[config.mk]
export PLATFORM = asap7
export DESIGN_NAME = reg_unshift_flat
export DESIGN_NICKNAME = d
export VERILOG_FILES = /design/src/rtl/reg_unshift_if.sv /design/src/rtl/reg_unshift.sv /design/src/flat_wrapper.sv
export SDC_FILE = /design/constraint.sdc
export NUM_CORES = 1
export LEC_CHECK = 0
export ABC_AREA = 1
export BUFFER_PORTS_ARGS = -buffer_cell BUFx2_ASAP7_75t_R
export CORE_ASPECT_RATIO = 0.7
export CORE_UTILIZATION = 30
export CORNER = BC
export CTS_CLUSTER_DIAMETER = 40
export DETAILED_ROUTE_END_ITERATION = 8
export HOLD_SLACK_MARGIN = 2.0
export MAX_ROUTING_LAYER = M5
export PLACE_DENSITY = 0.62
export SLEW_MARGIN = 40
export SYNTH_ARGS = -nofsm -noshare
export SYNTH_HDL_FRONTEND = slang
export SYNTH_SLANG_ARGS = --single-unit
[constraint.sdc]
# times in ps, capacitances in fF
create_clock -name clk -period 305 [get_ports clk]
set_input_delay 30.5 -clock clk [delete_from_list [all_inputs] [get_ports clk]]
set_output_delay 30.5 -clock clk [all_outputs]
set_load 5 [all_outputs]
[src/rtl/reg_unshift_if.sv]
// Load/serial-stream bundle for reg_unshift: parallel vector in, one word per handshake out.
interface reg_unshift_if #(
   parameter int unsigned N = 8,
   parameter int unsigned W = 1
);
   logic [W*N-1:0] din_all;
   logic           load_valid;
   logic           load_ready;
   logic [W-1:0]   dout;
   logic           dout_valid;
   logic           dout_ready;
   logic           dout_last;
   logic           busy;

   modport master (
      output din_all, load_valid, dout_ready,
      input  load_ready, dout, dout_valid, dout_last, busy
   );

   modport slave (
      input  din_all, load_valid, dout_ready,
      output load_ready, dout, dout_valid, dout_last, busy
   );
endinterface

[src/rtl/reg_unshift.sv]
// Parallel-to-serial converter: takes an N-word vector per load and streams its words out
// on a valid/ready handshake, MSW first (DIR=0) or LSW first (DIR=1).
module reg_unshift #(
   parameter int unsigned N   = 8,
   parameter int unsigned W   = 1,
   parameter int unsigned DIR = 0
) (
   input logic         clk,
   input logic         rst_n,
   reg_unshift_if.slave bus
);
   localparam int unsigned CW = (N > 1) ? $clog2(N) : 1;
   localparam logic [CW-1:0] LastCnt = CW'(N - 1);

   localparam logic [0:0] StIdle  = 1'b0;
   localparam logic [0:0] StShift = 1'b1;

   logic [0:0]     state_q, state_d;
   logic [W*N-1:0] sh_q, sh_d;
   logic [CW-1:0]  cnt_q, cnt_d;
   logic [W*N-1:0] sh_next;
   logic           out_valid, out_last, word_acc, load_acc;

   // Register contents after the current head word has been consumed.
   if (N == 1) begin : g_noshift
      assign sh_next = sh_q;
   end else if (DIR == 0) begin : g_msw
      assign sh_next = {sh_q[0 +: W*(N-1)], {W{1'b0}}};
   end else begin : g_lsw
      assign sh_next = {{W{1'b0}}, sh_q[W*N-1 -: W*(N-1)]};
   end

   if (DIR == 0) begin : g_out_msw
      assign bus.dout = sh_q[W*N-1 -: W];
   end else begin : g_out_lsw
      assign bus.dout = sh_q[0 +: W];
   end

   assign out_valid      = (state_q == StShift);
   assign out_last       = out_valid & (cnt_q == LastCnt);
   assign word_acc       = out_valid & bus.dout_ready;
   assign bus.load_ready = (state_q == StIdle) | (word_acc & out_last);
   assign load_acc       = bus.load_valid & bus.load_ready;
   assign bus.dout_valid = out_valid;
   assign bus.dout_last  = out_last;
   assign bus.busy       = out_valid;

   always_comb begin
      state_d = state_q;
      sh_d    = sh_q;
      cnt_d   = cnt_q;
      if (load_acc) begin
         // Covers both the idle load and the back-to-back load on the last-word accept.
         state_d = StShift;
         sh_d    = bus.din_all;
         cnt_d   = '0;
      end else if (word_acc) begin
         sh_d = sh_next;
         if (out_last) begin
            state_d = StIdle;
         end else begin
            cnt_d = cnt_q + CW'(1);
         end
      end
   end

   always_ff @(posedge clk) begin
      if (!rst_n) begin
         state_q <= StIdle;
         sh_q    <= '0;
         cnt_q   <= '0;
      end else begin
         state_q <= state_d;
         sh_q    <= sh_d;
         cnt_q   <= cnt_d;
      end
   end
endmodule

[src/flat_wrapper.sv]
// flat-port wrapper written by rule: the top's interface ports become plain ports
module reg_unshift_flat 
#(
   parameter int unsigned N   = 8,
   parameter int unsigned W   = 1,
   parameter int unsigned DIR = 0
)
  (clk, rst_n, bus_din_all, bus_load_valid, bus_dout_ready, bus_load_ready, bus_dout, bus_dout_valid, bus_dout_last, bus_busy);
  reg_unshift_if #(.N(N), .W(W)) bus_i ();
  input logic clk;
  input logic rst_n;
  input wire logic [$bits(bus_i.din_all)-1:0] bus_din_all;
  input wire logic [$bits(bus_i.load_valid)-1:0] bus_load_valid;
  input wire logic [$bits(bus_i.dout_ready)-1:0] bus_dout_ready;
  output wire logic [$bits(bus_i.load_ready)-1:0] bus_load_ready;
  output wire logic [$bits(bus_i.dout)-1:0] bus_dout;
  output wire logic [$bits(bus_i.dout_valid)-1:0] bus_dout_valid;
  output wire logic [$bits(bus_i.dout_last)-1:0] bus_dout_last;
  output wire logic [$bits(bus_i.busy)-1:0] bus_busy;
  assign bus_i.din_all = bus_din_all;
  assign bus_i.load_valid = bus_load_valid;
  assign bus_i.dout_ready = bus_dout_ready;
  assign bus_load_ready = bus_i.load_ready;
  assign bus_dout = bus_i.dout;
  assign bus_dout_valid = bus_i.dout_valid;
  assign bus_dout_last = bus_i.dout_last;
  assign bus_busy = bus_i.busy;
  reg_unshift #(.N(N), .W(W), .DIR(DIR)) u_core (.clk(clk), .rst_n(rst_n), .bus(bus_i));
endmodule
[asap7_excerpts/config.mk]
# From asap7/config.mk (excerpt)
# A value set with ?= is a default, which the design's own settings replace.
export DONT_USE_CELLS          = *x1p*_ASAP7* *xp*_ASAP7*
export DONT_USE_CELLS          += SDF* ICG*
export IO_PLACER_H             ?= M4
export IO_PLACER_V             ?= M5
export MIN_ROUTING_LAYER       ?= M2
export MIN_CLK_ROUTING_LAYER   ?= M4
export MAX_ROUTING_LAYER       ?= M7
[asap7_excerpts/tech.lef]
# From asap7/lef/asap7_tech_1x_201209.lef (excerpt)
LAYER M2
  TYPE ROUTING ;
  DIRECTION HORIZONTAL ;
  WIDTH 0.018 ;
  PITCH 0.045 0.036 ;
END M2
LAYER M3
  TYPE ROUTING ;
  DIRECTION VERTICAL ;
  PITCH 0.036 ;
  WIDTH 0.018 ;
END M3
LAYER M4
  TYPE ROUTING ;
  DIRECTION HORIZONTAL ;
  PITCH 0.048 ;
  WIDTH 0.024 ;
END M4
LAYER M5
  TYPE ROUTING ;
  DIRECTION VERTICAL ;
  PITCH 0.048 ;
  WIDTH 0.024 ;
END M5
LAYER M6
  TYPE ROUTING ;
  DIRECTION HORIZONTAL ;
  PITCH 0.064 ;
  WIDTH 0.032 ;
END M6
LAYER M7
  TYPE ROUTING ;
  DIRECTION VERTICAL ;
  PITCH 0.064 ;
  WIDTH 0.032 ;
  TYPE ROUTING ;
  DIRECTION VERTICAL ;
END M7
# From asap7/lef/asap7sc7p5t_28_R_1x_220121a.lef (excerpt)
SITE asap7sc7p5t
  CLASS CORE ;
  SIZE 0.054 BY 0.270 ;
END asap7sc7p5t
[asap7_excerpts/setRC.tcl]
# From asap7/setRC.tcl (excerpt)
# kohm/um and fF/um, for estimates until the routed wires are extracted.
set_layer_rc -layer M2 -resistance 4.62311E-02 -capacitance 1.84542E-01
set_layer_rc -layer M3 -resistance 3.63251E-02 -capacitance 1.53955E-01
set_layer_rc -layer M4 -resistance 2.03083E-02 -capacitance 1.89434E-01
set_layer_rc -layer M5 -resistance 1.93005E-02 -capacitance 1.71593E-01
set_layer_rc -layer M6 -resistance 1.18619E-02 -capacitance 1.76146E-01
set_layer_rc -layer M7 -resistance 1.25311E-02 -capacitance 1.47030E-01
set_wire_rc -signal -resistance 3.23151E-02 -capacitance 1.73323E-01
set_wire_rc -clock -resistance 5.13971E-02 -capacitance 1.44549E-01
[asap7_excerpts/cells.lib]
/* An excerpt, not the whole library; the values are those that the flow read. Cells: for some kinds
   of gate, the type with the most total area after synthesis of run 1. Some cells of the worst
   setup path after synthesis of run 1 are included. Some of that path's arcs have their delay
   table, with only the index points near the path's slews and loads. The other tables are samples,
   cut to their first index points. Units and nominal conditions, the same in each file, are given
   once. Other cells, attributes and tables are omitted. */
/* asap7/lib/NLDM/asap7sc7p5t_AO_RVT_FF_nldm_211120.lib.gz */
library (asap7sc7p5t_AO_RVT_FF_nldm_211120) {
  delay_model : table_lookup;
  capacitive_load_unit (1,ff);
  leakage_power_unit : "1pW";
  time_unit : "1ps";
  voltage_unit : "1V";
  input_threshold_pct_fall : 50;
  input_threshold_pct_rise : 50;
  nom_temperature : 0;
  nom_voltage : 0.77;
  output_threshold_pct_fall : 50;
  output_threshold_pct_rise : 50;
  slew_lower_threshold_pct_fall : 10;
  slew_lower_threshold_pct_rise : 10;
  slew_upper_threshold_pct_fall : 90;
  slew_upper_threshold_pct_rise : 90;
  operating_conditions (PVT_0P77V_0C) {
    process : 1;
    temperature : 0;
    voltage : 0.77;
  }
  cell (AOI21x1_ASAP7_75t_R) {
    area : 0.11664;
    leakage_power () {
      value : 80.7926;
    }
    pin (Y) {
      direction : output;
      function : "(!A1 * !B) + (!A2 * !B)";
    }
    pin (A1) {
      direction : input;
      capacitance : 1.23979;
    }
    pin (A2) {
      direction : input;
      capacitance : 1.08977;
    }
    pin (B) {
      direction : input;
      capacitance : 1.24162;
    }
  }
}
/* asap7/lib/NLDM/asap7sc7p5t_INVBUF_RVT_FF_nldm_220122.lib.gz */
library (asap7sc7p5t_INVBUF_RVT_FF_nldm_211120) {
  lu_table_template (delay_template_7x7_x1) {
    variable_1 : input_net_transition;
    variable_2 : total_output_net_capacitance;
  }
  cell (INVx1_ASAP7_75t_R) {
    area : 0.04374;
    leakage_power () {
      value : 32.6162;
    }
    pin (Y) {
      direction : output;
      function : "!A";
      timing () {
        related_pin : "A";
        timing_sense : negative_unate;
        timing_type : combinational;
        cell_fall (delay_template_7x7_x1) {
          index_1 ("10, 20");
          index_2 ("1.44, 2.88, 5.76");
          values ( \
            "7.93671, 11.3697, 17.9746", \
            "10.1602, 14.3589, 21.2492" \
          );
        }
      }
    }
    pin (A) {
      direction : input;
      capacitance : 0.683716;
    }
  }
}
/* asap7/lib/NLDM/asap7sc7p5t_OA_RVT_FF_nldm_211120.lib.gz */
library (asap7sc7p5t_OA_RVT_FF_nldm_211120) {
  lu_table_template (delay_template_7x7_x1) {
    variable_1 : input_net_transition;
    variable_2 : total_output_net_capacitance;
  }
  cell (OA21x2_ASAP7_75t_R) {
    area : 0.10206;
    pin (Y) {
      direction : output;
      function : "(A1 * B) + (A2 * B)";
      timing () {
        related_pin : "A1";
        timing_sense : positive_unate;
        timing_type : combinational;
        cell_rise (delay_template_7x7_x1) {
          index_1 ("10, 20, 40");
          index_2 ("1.44, 2.88");
          values ( \
            "17.2546, 19.8084", \
            "20.0816, 22.6091", \
            "24.225, 26.8158" \
          );
        }
      }
    }
    pin (A1) {
      direction : input;
      capacitance : 0.618357;
    }
    pin (A2) {
      direction : input;
      capacitance : 0.64849;
    }
    pin (B) {
      direction : input;
      capacitance : 0.636321;
    }
  }
  cell (OAI21x1_ASAP7_75t_R) {
    area : 0.11664;
    leakage_power () {
      value : 91.5746;
    }
    pin (Y) {
      direction : output;
      function : "(!A1 * !A2) + (!B)";
    }
    pin (A1) {
      direction : input;
      capacitance : 1.23921;
    }
    pin (A2) {
      direction : input;
      capacitance : 1.07892;
    }
    pin (B) {
      direction : input;
      capacitance : 1.37889;
    }
  }
}
/* asap7/lib/NLDM/asap7sc7p5t_SIMPLE_RVT_FF_nldm_211120.lib.gz */
library (asap7sc7p5t_SIMPLE_RVT_FF_nldm_250407) {
  lu_table_template (delay_template_7x7) {
    variable_1 : input_net_transition;
    variable_2 : total_output_net_capacitance;
  }
  cell (NAND2x2_ASAP7_75t_R) {
    area : 0.1458;
    pin (Y) {
      direction : output;
      function : "(!A) + (!B)";
      timing () {
        related_pin : "B";
        timing_sense : negative_unate;
        timing_type : combinational;
        cell_rise (delay_template_7x7) {
          index_1 ("20, 40");
          index_2 ("1.44, 2.88");
          values ( \
            "10.1703, 12.9648", \
            "13.4707, 17.103" \
          );
        }
      }
    }
    pin (A) {
      direction : input;
      capacitance : 2.09909;
    }
    pin (B) {
      direction : input;
      capacitance : 2.22176;
    }
  }
  cell (NOR2x2_ASAP7_75t_R) {
    area : 0.1458;
    pin (Y) {
      direction : output;
      function : "(!A * !B)";
      timing () {
        related_pin : "A";
        timing_sense : negative_unate;
        timing_type : combinational;
        cell_fall (delay_template_7x7) {
          index_1 ("20, 40");
          index_2 ("2.88, 5.76");
          values ( \
            "13.02, 16.8879", \
            "16.8085, 21.8272" \
          );
        }
      }
    }
    pin (A) {
      direction : input;
      capacitance : 2.10831;
    }
    pin (B) {
      direction : input;
      capacitance : 2.22658;
    }
  }
}
/* asap7/lib/NLDM/asap7sc7p5t_SEQ_RVT_FF_nldm_220123.lib */
library (asap7sc7p5t_SEQ_RVT_FF_nldm_220123) {
  lu_table_template (delay_template_7x7) {
    variable_1 : input_net_transition;
    variable_2 : total_output_net_capacitance;
  }
  power_lut_template (passive_power_template_7x1) {
    variable_1 : input_transition_time;
  }
  cell (DFFHQNx1_ASAP7_75t_R) {
    area : 0.2916;
    leakage_power () {
      value : 150.698;
    }
    pin (QN) {
      direction : output;
      function : "IQN";
      timing () {
        related_pin : "CLK";
        timing_sense : non_unate;
        timing_type : rising_edge;
        cell_rise (delay_template_7x7) {
          index_1 ("5, 10");
          index_2 ("2.88, 5.76, 11.52");
          values ( \
            "42.5329, 51.6495, 67.6078", \
            "44.0722, 53.2093, 69.1807" \
          );
        }
      }
    }
    pin (CLK) {
      direction : input;
      capacitance : 0.52201;
      internal_power () {
        when : "(!D * !QN)";
        fall_power (passive_power_template_7x1) {
          index_1 ("5, 10, 20");
          values ( \
            "0.729938, 0.724046, 0.718802" \
          );
        }
      }
    }
    pin (D) {
      direction : input;
      capacitance : 0.62135;
    }
    ff (IQN,IQNN) {
      clocked_on : "CLK";
      next_state : "!D";
    }
  }
}
== After elaboration in Yosys (flattened, before gate mapping) ==
Cells that the tools add are included.

* Register bits: 12
* Bits of input ports: 12
* Logic and storage cells: 23

* $add $sub $neg: 1
* Eq/ne operators: 1
* Mux-type cells: 5
* Bitwise gates (word level): 8
* Reductions and logical operators: 5

{| class="wikitable"
|+ Operators by type and width
! cell !! number
|-
| $mux 8 || 2
|-
| $and 1x1->1 || 4
|-
| $reduce_and 2->1 || 2
|-
| $reduce_bool 2->1 || 2
|-
| $add 3x1->3 const B || 1
|-
| $eq 3x3->1 const B || 1
|-
| $mux 1 || 3
|-
| $not 1->1 || 3
|-
| $reduce_or 2->1 || 1
|-
| $or 1x1->1 || 1
|}

== Logic depth before layout (Yosys ltp) ==
Gate-level depths: netlist of run 1.

* Word-level depth: 7
* Depth in mapped cells: 6
* Mapped depth without buffers: 6

== Worst setup path after synthesis of run 1 ==
Ideal clock, no wire load.

* Path kind: register to output
* Start point: register u_core.cnt_q[0]
* End point: output port bus_load_ready
* Arrival: 128.5 ps
* Required time: 274.5 ps
* Setup slack: 146.0 ps
* Stages on the path, launching flop included: 6
* Buffers on the path: 1
* Path through: DFFHQNx1 > NOR2x2 > NAND2x2 > OA21x2 > BUFx6f > INVx1

* Word-level cells in the longest chain between the ends: 4

{| class="wikitable"
|+ Ends and longest elaborated chain
! item !! RTL line !! text
|-
| from (decl) || reg_unshift.sv:20 || <nowiki>logic [CW-1:0] cnt_q, cnt_d;</nowiki>
|-
| from (signal assigned) || reg_unshift.sv:75 || <nowiki>cnt_q <= cnt_d;</nowiki>
|-
| $eq 3x3->1 || reg_unshift.sv:40 || <nowiki>assign out_last = out_valid & (cnt_q == LastCnt);</nowiki>
|-
| $and 1x1->1 || reg_unshift.sv:40 ||
|-
| $and 1x1->1 || reg_unshift.sv:42 || <nowiki>assign bus.load_ready = (state_q == StIdle) | (word_acc & out_last);</nowiki>
|-
| $or 1x1->1 || reg_unshift.sv:42 ||
|-
| to (decl) || flat_wrapper.sv:15 || <nowiki>output wire logic [$bits(bus_i.load_ready)-1:0] bus_load_ready;</nowiki>
|}

No other way between the ends.

== Worst setup path after layout of run 1 ==
Same ends and word-level chain as after synthesis.

== Cells and area after synthesis of run 1, for the excerpt's cell types ==
{| class="wikitable"
|+ Cells by type
! cell !! number !! area of all instances (µm²)
|-
| DFFHQNx1 || 12 || 3.499
|-
| AOI21x1 || 17 || 1.983
|-
| OAI21x1 || 9 || 1.050
|-
| INVx1 || 12 || 0.525
|-
| OA21x2 || 3 || 0.306
|-
| NAND2x2 || 1 || 0.146
|-
| NOR2x2 || 1 || 0.146
|-
| types not in the excerpt (10) || 23 || 2.274
|-
| all cells || 78 || 9.929
|}

== Cell delays on the worst setup path before layout of run 1 ==
Ideal clock, no wire load.

* Path kind: register to output
* Clock arrival at the launching flip-flop: 0.0 ps

{| class="wikitable"
|+ Arc by arc
! cell !! pins !! transitions !! slew at the input (ps) !! fanout !! load (fF) !! arc delay (ps) !! output arrival (ps)
|-
| DFFHQNx1 || CLK->QN || rise->rise || 0.0 || 3 || 4.36 || 45.7 || 45.7
|-
| NOR2x2 || A->Y || rise->fall || 34.2 || 3 || 4.69 || 18.6 || 64.3
|-
| NAND2x2 || B->Y || fall->rise || 21.6 || 3 || 2.37 || 12.3 || 76.6
|-
| OA21x2 || A1->Y || rise->rise || 15.2 || 1 || 1.33 || 18.5 || 95.1
|-
| BUFx6f || A->Y || rise->rise || 8.6 || 10 || 9.91 || 16.1 || 111.2
|-
| INVx1 || A->Y || rise->fall || 13.3 || 1 || 5.00 || 17.3 || 128.5
|}

* Arrival: 128.5 ps
* Required time: 274.5 ps
* Setup slack: 146.0 ps

==> results of run 1 <==
[registers in the layout (all words and copies together) (netlist names)]
name / flops
u_core.cnt_q: 3
u_core.bus.busy: 1
u_core.sh_q: 8
[through the flow]
step,utilization [%],instances,total power [mW],area (sq um)
3_5_place_dp,37.54,125,0.1054,11.72
3_3_place_gp,37.54,125,0.1050,11.72
4_1_cts,38.61,129,0.1456,12.06
6_report,38.61,129,0.1447,12.06
2_1_floorplan,-,78,0.09930,9.929
5_1_grt,38.61,129,0.1499,12.06
[worst reg2reg max path: cells and delay by family (launching register included)]
family | cells | stage delay, ps
AOI/OAI and AO/OA | 3 | 64
DFF | 1 | 51
and+or+nand+nor | 2 | 33
[cells in the mapped netlist (all sizes together)]
| library cell | n | area [sq um] |
|---|---|---|
| AND3 | 1 | 0.08748 |
| AO21 | 7 | 0.6124 |
| AOI21 | 17 | 1.983 |
| BUF | 3 | 0.3645 |
| DFFHQN | 12 | 3.499 |
| INV | 14 | 0.7144 |
| NAND2 | 6 | 0.5832 |
| NAND3 | 1 | 0.1604 |
| NOR2 | 4 | 0.4082 |
| OA21 | 3 | 0.3062 |
| OAI21 | 9 | 1.050 |
| XOR2 | 1 | 0.1604 |
[worst max path at each step]
stage / cells past startpoint / slack, ps / startpoint / endpoint
final: 5 / 98 / u_core.cnt_q[0] / bus_load_ready
after global routing: 5 / 89 / u_core.cnt_q[0] / bus_load_ready
after CTS: 5 / 97 / u_core.cnt_q[0] / bus_load_ready
after detailed placement: 5 / 132 / u_core.cnt_q[0] / bus_load_ready
after global placement: 5 / 134 / u_core.cnt_q[0] / bus_load_ready
after floorplan: 5 / 146 / u_core.cnt_q[0] / bus_load_ready
[routing by layer]
metal | global-route usage [%] | share of wire [%]
M4 | 2.266 | 6.9
M3 | 6.499 | 41
M2 | 9.163 | 48
M6 | - | 0
M5 | 1.236 | 3.8
M7 | - | 0
[power by group through the flow]
stage	Clock, mW	Sequential [mW]	Combinational, mW
global placement	0	0.0697	0.0353
floorplan	0	0.0695	0.0298
global route	0.0446	0.0678	0.0375
detailed placement	0	0.0697	0.0356
CTS	0.0422	0.0676	0.0357
finish	0.0417	0.0676	0.0353
[placed cells by master, fill, tap and decap left out]
master / instances
BUFx2: 19
AOI21x1: 17
INVx1: 12
DFFHQNx1: 12
OAI21x1: 9
AO21x1: 7
NAND2x1: 5
NOR2x1: 3
OA21x2: 3
INVx5: 1
NOR2x2: 1
NAND2x2: 1
INVx4: 1
NAND3x1: 1
AND3x1: 1
XOR2x2: 1
BUFx4f: 1
[logic make-up after synthesis]
family,count (synthesis),synth area share (%)
AND/OR/NAND/NOR,12,12.48
AO/OA/AOI/OAI,36,39.79
flip-flops,12,35.24
buffers and inverters,17,10.87
XOR/XNOR,1,1.615
[area by class of cell]
type,instances,share of cell area (%)
tap,34,8.222
timing repair buffer,16,9.673
clock buffer,4,2.781
inverter,14,5.925
sequential,12,29.02
multi-input combinational,49,44.38
==> out/results.tsv, run 1 <==
stage	metric	value	unit
global_route	grt_usage	5.097	%
power_and_ir_drop	pwr-share-clk	28.8	%
timing	fmax	4822	MHz
synthesis	synthDistinctLibCells	17	
floorplan	initial_core_util	31.79	%
power_and_ir_drop	powerDensity	12000	nW/um^2
clock_network	cts_tree	built	
power_and_ir_drop	intPower	0.09901	mW
run_status	status	complete, no violations	
floorplan	dieArea	60.47	sq um
timing	fin_ws	97.61	ps
critical_path	worstPathCellList	NOR2x2, NAND2x2, OA21x2, INVx1, BUFx2	
clock_network	cts-resized-gates	0	
timing	tightestPinTransition	68.06	ps
timing	timing.hold.ws	13.01	ps
power_and_ir_drop	max-vdd-ir-drop	2439	uV
clock_network	postCtsSetupRepairBufs	0	
routing	vias_per_cell	5.178	
min_path	min_to	u_core.bus.busy	
floorplan	rows	17	
routing	route.m4.wl	11	um
floorplan	die_y	6.813	um
timing	setup-tns-final	0	ps
timing	finClkSkew	1.464	ps
min_path	min_path_type	input port to register	
clock_network	insertion_delay	30	ps
critical_path	r2r-start	u_core.cnt_q[0]	
synthesis	syn_inst	78	
timing	fin_crit_sh	68.00	%
finish	fillers	166	
routing	wl	160	um
min_path	hp-start	rst_n	
synthesis	ys_seq_area_share	35.24	%
critical_path	cp.arrival	177	ps
critical_path	worstRegToRegCells	5	
min_path	holdPathStages	2	
placement	io_buffer_count	16	
global_route	grt_max_degree	16	
timing	hold_viol_final	0	
finish	layout.nets	108	
clock_network	ctsHoldBuffers	0	
routing	wl_per_cell	1.240	um
floorplan	die_x	8.876	um
timing	final-setup-viol-count	0	
critical_path	crit_family	flip-flops	
floorplan	design.core.area	31.23	sq um
critical_path	critPathSlowestCell	DFFHQNx1	
critical_path	path_max_fanout	10	
routing	drc	0	
placement	gp_congestion	0.5477	
finish	multi_input_area	5.351	sq um
clock_network	htreeDepth	1	
job	max-cap-violations	0	
finish	syn_to_final_growth	21.44	%
finish	diodes	0	
floorplan	io_pins	17	
finish	drive_gt1_share	29.47	%
placement	pre_cts_slack	132.4	ps
routing	wl_m2	77	um
clock_network	cts-root-buf	BUFx2	
synthesis	yosys_warnings	1	
critical_path	r2r-end	u_core.cnt_q[2]	
global_route	grt_pass1_vias	674	
power_and_ir_drop	share_seq_of_total_power	46.8	%
timing	relSlewSlack	78.73	%
synthesis	syn_area	9.929	sq um
clock_network	cts_sinks	12	
power_and_ir_drop	switching_share	31.55	%
synthesis	syn_avg_cell_area	0.1273	sq um
finish	register_area	3.499	sq um
synthesis	ys_ff_latch	12	
routing	m3_length	65	um
critical_path	regToRegSetupSlack	149	ps
clock_network	cts_buffers	3	
routing	drt_iter0_markers	4	
global_route	overflow	0	
clock_network	clock_path_buffers	2	
clock_network	clk_pin_slew	17	ps
critical_path	critPathMaxStageDelay	51	ps
timing	fin_crit	207.4	ps
timing	maxSlewViolCount	0	
routing	drtAntennaViolNets	0	
routing	num_vias	668	
global_route	grt_pass1_wl	291	um
critical_path	critical_path_buf_inv_count	2	
timing	grt_setup_unrepaired	no	
critical_path	required	275	ps
routing	drt_pass1_iterations	2	
critical_path	worstSetupPathType	register to primary output	
synthesis	synth_nets	90	
critical_path	start_kind	register	
power_and_ir_drop	p_sw	0.04565	mW
power_and_ir_drop	p_comb_share	24.4	%
power_and_ir_drop	p_leak	5.892	nW
placement	dpl.hpwl	129.3	um
critical_path	critPathCaptureType	primary output	
No activity file was read; power rests on OpenSTA's default activity.
==> run 2, diff against run 1 <==
--- a/config.mk
+++ b/config.mk
@@ -14,7 +14,7 @@
 export DETAILED_ROUTE_END_ITERATION = 8
 export HOLD_SLACK_MARGIN = 2.0
 export MAX_ROUTING_LAYER = M5
-export PLACE_DENSITY = 0.62
+export PLACE_DENSITY = 0.63
 export SLEW_MARGIN = 40
 export SYNTH_ARGS = -nofsm -noshare
 export SYNTH_HDL_FRONTEND = slang
==> constraint.sdc (replaced) <==
# times in ps, capacitances in fF
create_clock -name clk -period 190 [get_ports clk]
set_input_delay 19 -clock clk [delete_from_list [all_inputs] [get_ports clk]]
set_output_delay 19 -clock clk [all_outputs]
set_load 5 [all_outputs]
==> out/results.tsv, run 2 (synthesis gave the netlist of run 1 again) <==
stage	metric	value	unit
timing	timing.hold.ws	2.598	ps
finish	fillers	172	
global_route	grt_usage	5.261	%
power_and_ir_drop	powerDensity	18890	nW/um^2
placement	io_buffer_count	16	
run_status	status	complete, no violations	
finish	final_cell_area	12.45	sq um
global_route	grt_util_m4	2.473	%
clock_network	clock_path_buffers	2	
timing	fmax	5803	MHz
global_route	overflow	0	
timing	fin_ws	17.68	ps
timing	grt_setup_unrepaired	no	
timing	setup-tns-final	0	ps
finish	largest_register_ffs	8	
timing	hold_viol_final	0	
floorplan	die_y	6.813	um
clock_network	cts-root-buf	BUFx2	
routing	drt_iter0_markers	13	
routing	vias_per_cell	5.090	
critical_path	worstSetupPathType	register to primary output	
finish	drive_gt1_share	34.00	%
placement	placed_cell_area	11.72	sq um
power_and_ir_drop	max-vdd-ir-drop	3432	uV
timing	final-setup-viol-count	0	
timing	finClkSkew	2.065	ps
clock_network	htreeDepth	1	
timing	relSlewSlack	78.95	%
global_route	grt_pass1_vias	669	
placement	pre_cts_slack	29.03	ps
power_and_ir_drop	fin_total_pwr	0.2352	mW
routing	wl	168	um
routing	wl_per_cell	1.254	um
finish	syn_to_final_growth	25.40	%
global_route	m3_usage	7.526	%
placement	dpl.hpwl	134.4	um
floorplan	initial_core_util	31.79	%
floorplan	io_pins	17	
finish	layout_commonest_cell	BUFx2	
global_route	grt_max_degree	16	
floorplan	design.core.area	31.23	sq um
routing	drtAntennaViolNets	0	
clock_network	cts_buffers	3	
critical_path	path_max_fanout	3	
global_route	use_m2	8.807	%
routing	drc	0	
global_route	grt.busiest_layer	M2	
global_route	grt_pass1_wl	298	um
floorplan	rows	17	
power_and_ir_drop	p_leak	6.174	nW
critical_path	cp.arrival	153	ps
timing	fin_crit_sh	90.69	%
job	max-cap-violations	0	
floorplan	die_x	8.876	um
routing	num_vias	682	
timing	maxSlewViolCount	0	
clock_network	cts_sinks	12	
placement	gp_congestion	0.5629	
finish	layout.nets	113	
routing	drt_pass1_iterations	2	
finish	largest_register	u_core.sh_q	
timing	tightestPinTransition	67.36	ps
floorplan	dieArea	60.47	sq um
finish	final_cell_mix	BUFx2, AOI21x1, INVx1	
clock_network	cts_tree	built	
critical_path	start_kind	register	
critical_path	critPathCaptureType	primary output	
timing	fin_crit	172.3	ps
finish	diodes	0	
clock_network	clk_pin_slew	17	ps
critical_path	required	171	ps
min_path	min_path_type	input port to register	
clock_network	insertion_delay	30	ps
run 2: stage by stage:
| stage | util [%] | std cells |
|---|---|---|
| floorplan | - | 78 |
| global placement | 37.54 | 125 |
| detailed placement | 37.54 | 125 |
| CTS | 39.87 | 134 |
| global route | 39.87 | 134 |
| finish | 39.87 | 134 |
run 2: final cells by class:
| type | instances | area, sq um | area share [%] |
|---|---|---|---|
| Timing Repair Buffer | 21 | 1.545 | 12.41 |
| Sequential cell | 12 | 3.514 | 28.22 |
| Tap cell | 34 | 0.9914 | 7.963 |
| Multi-Input combinational cell | 49 | 5.351 | 42.97 |
| Clock buffer | 4 | 0.3353 | 2.693 |
| Inverter | 14 | 0.7144 | 5.738 |
run 2: worst paths after layout:
kind	start	endpoint	slack, ps	cells after the start
worst min-delay path	bus_din_all[1]	u_core.sh_q[1]	3	3
worst max-delay path	u_core.cnt_q[0]	bus_load_ready	18	5
worst min register to register	u_core.cnt_q[2]	u_core.cnt_q[2]	36	1
worst max register to register	u_core.cnt_q[0]	u_core.cnt_q[2]	34	6
run 2: what timing repair did:
action	4_1_cts	5_1_grt
hold buffers	4	0
resized for setup	1	0
setup endpoints to repair	1	0
endpoints found under the hold margin	4	0
setup buffers	1	0
run 2: routing by layer:
metal	share of wire (%)	wire [um]
M2	44	74
M3	43	73
M4	8.9	15
M5	2.4	4
M6	0	0
M7	0	0
run 2: critical path, stage by stage, from the launching register on:
cell and delay (ps):
DFFHQNx2 50, NOR2x2 17, NAND2x2 12, OA21x2 18, INVx1 5, BUFx2 19
run 2: report_power, final:
| group | internal (mW) | total (mW) | switching (mW) | leakage (nW) |
|---|---|---|---|---|
| logic | 0.0232 | 0.0596 | 0.0363 | 3.97 |
| registers | 0.104 | 0.109 | 0.00461 | 1.99 |
| clock network | 0.0339 | 0.0670 | 0.0331 | 0.217 |
| total | 0.161 | 0.235 | 0.0741 | 6.17 |
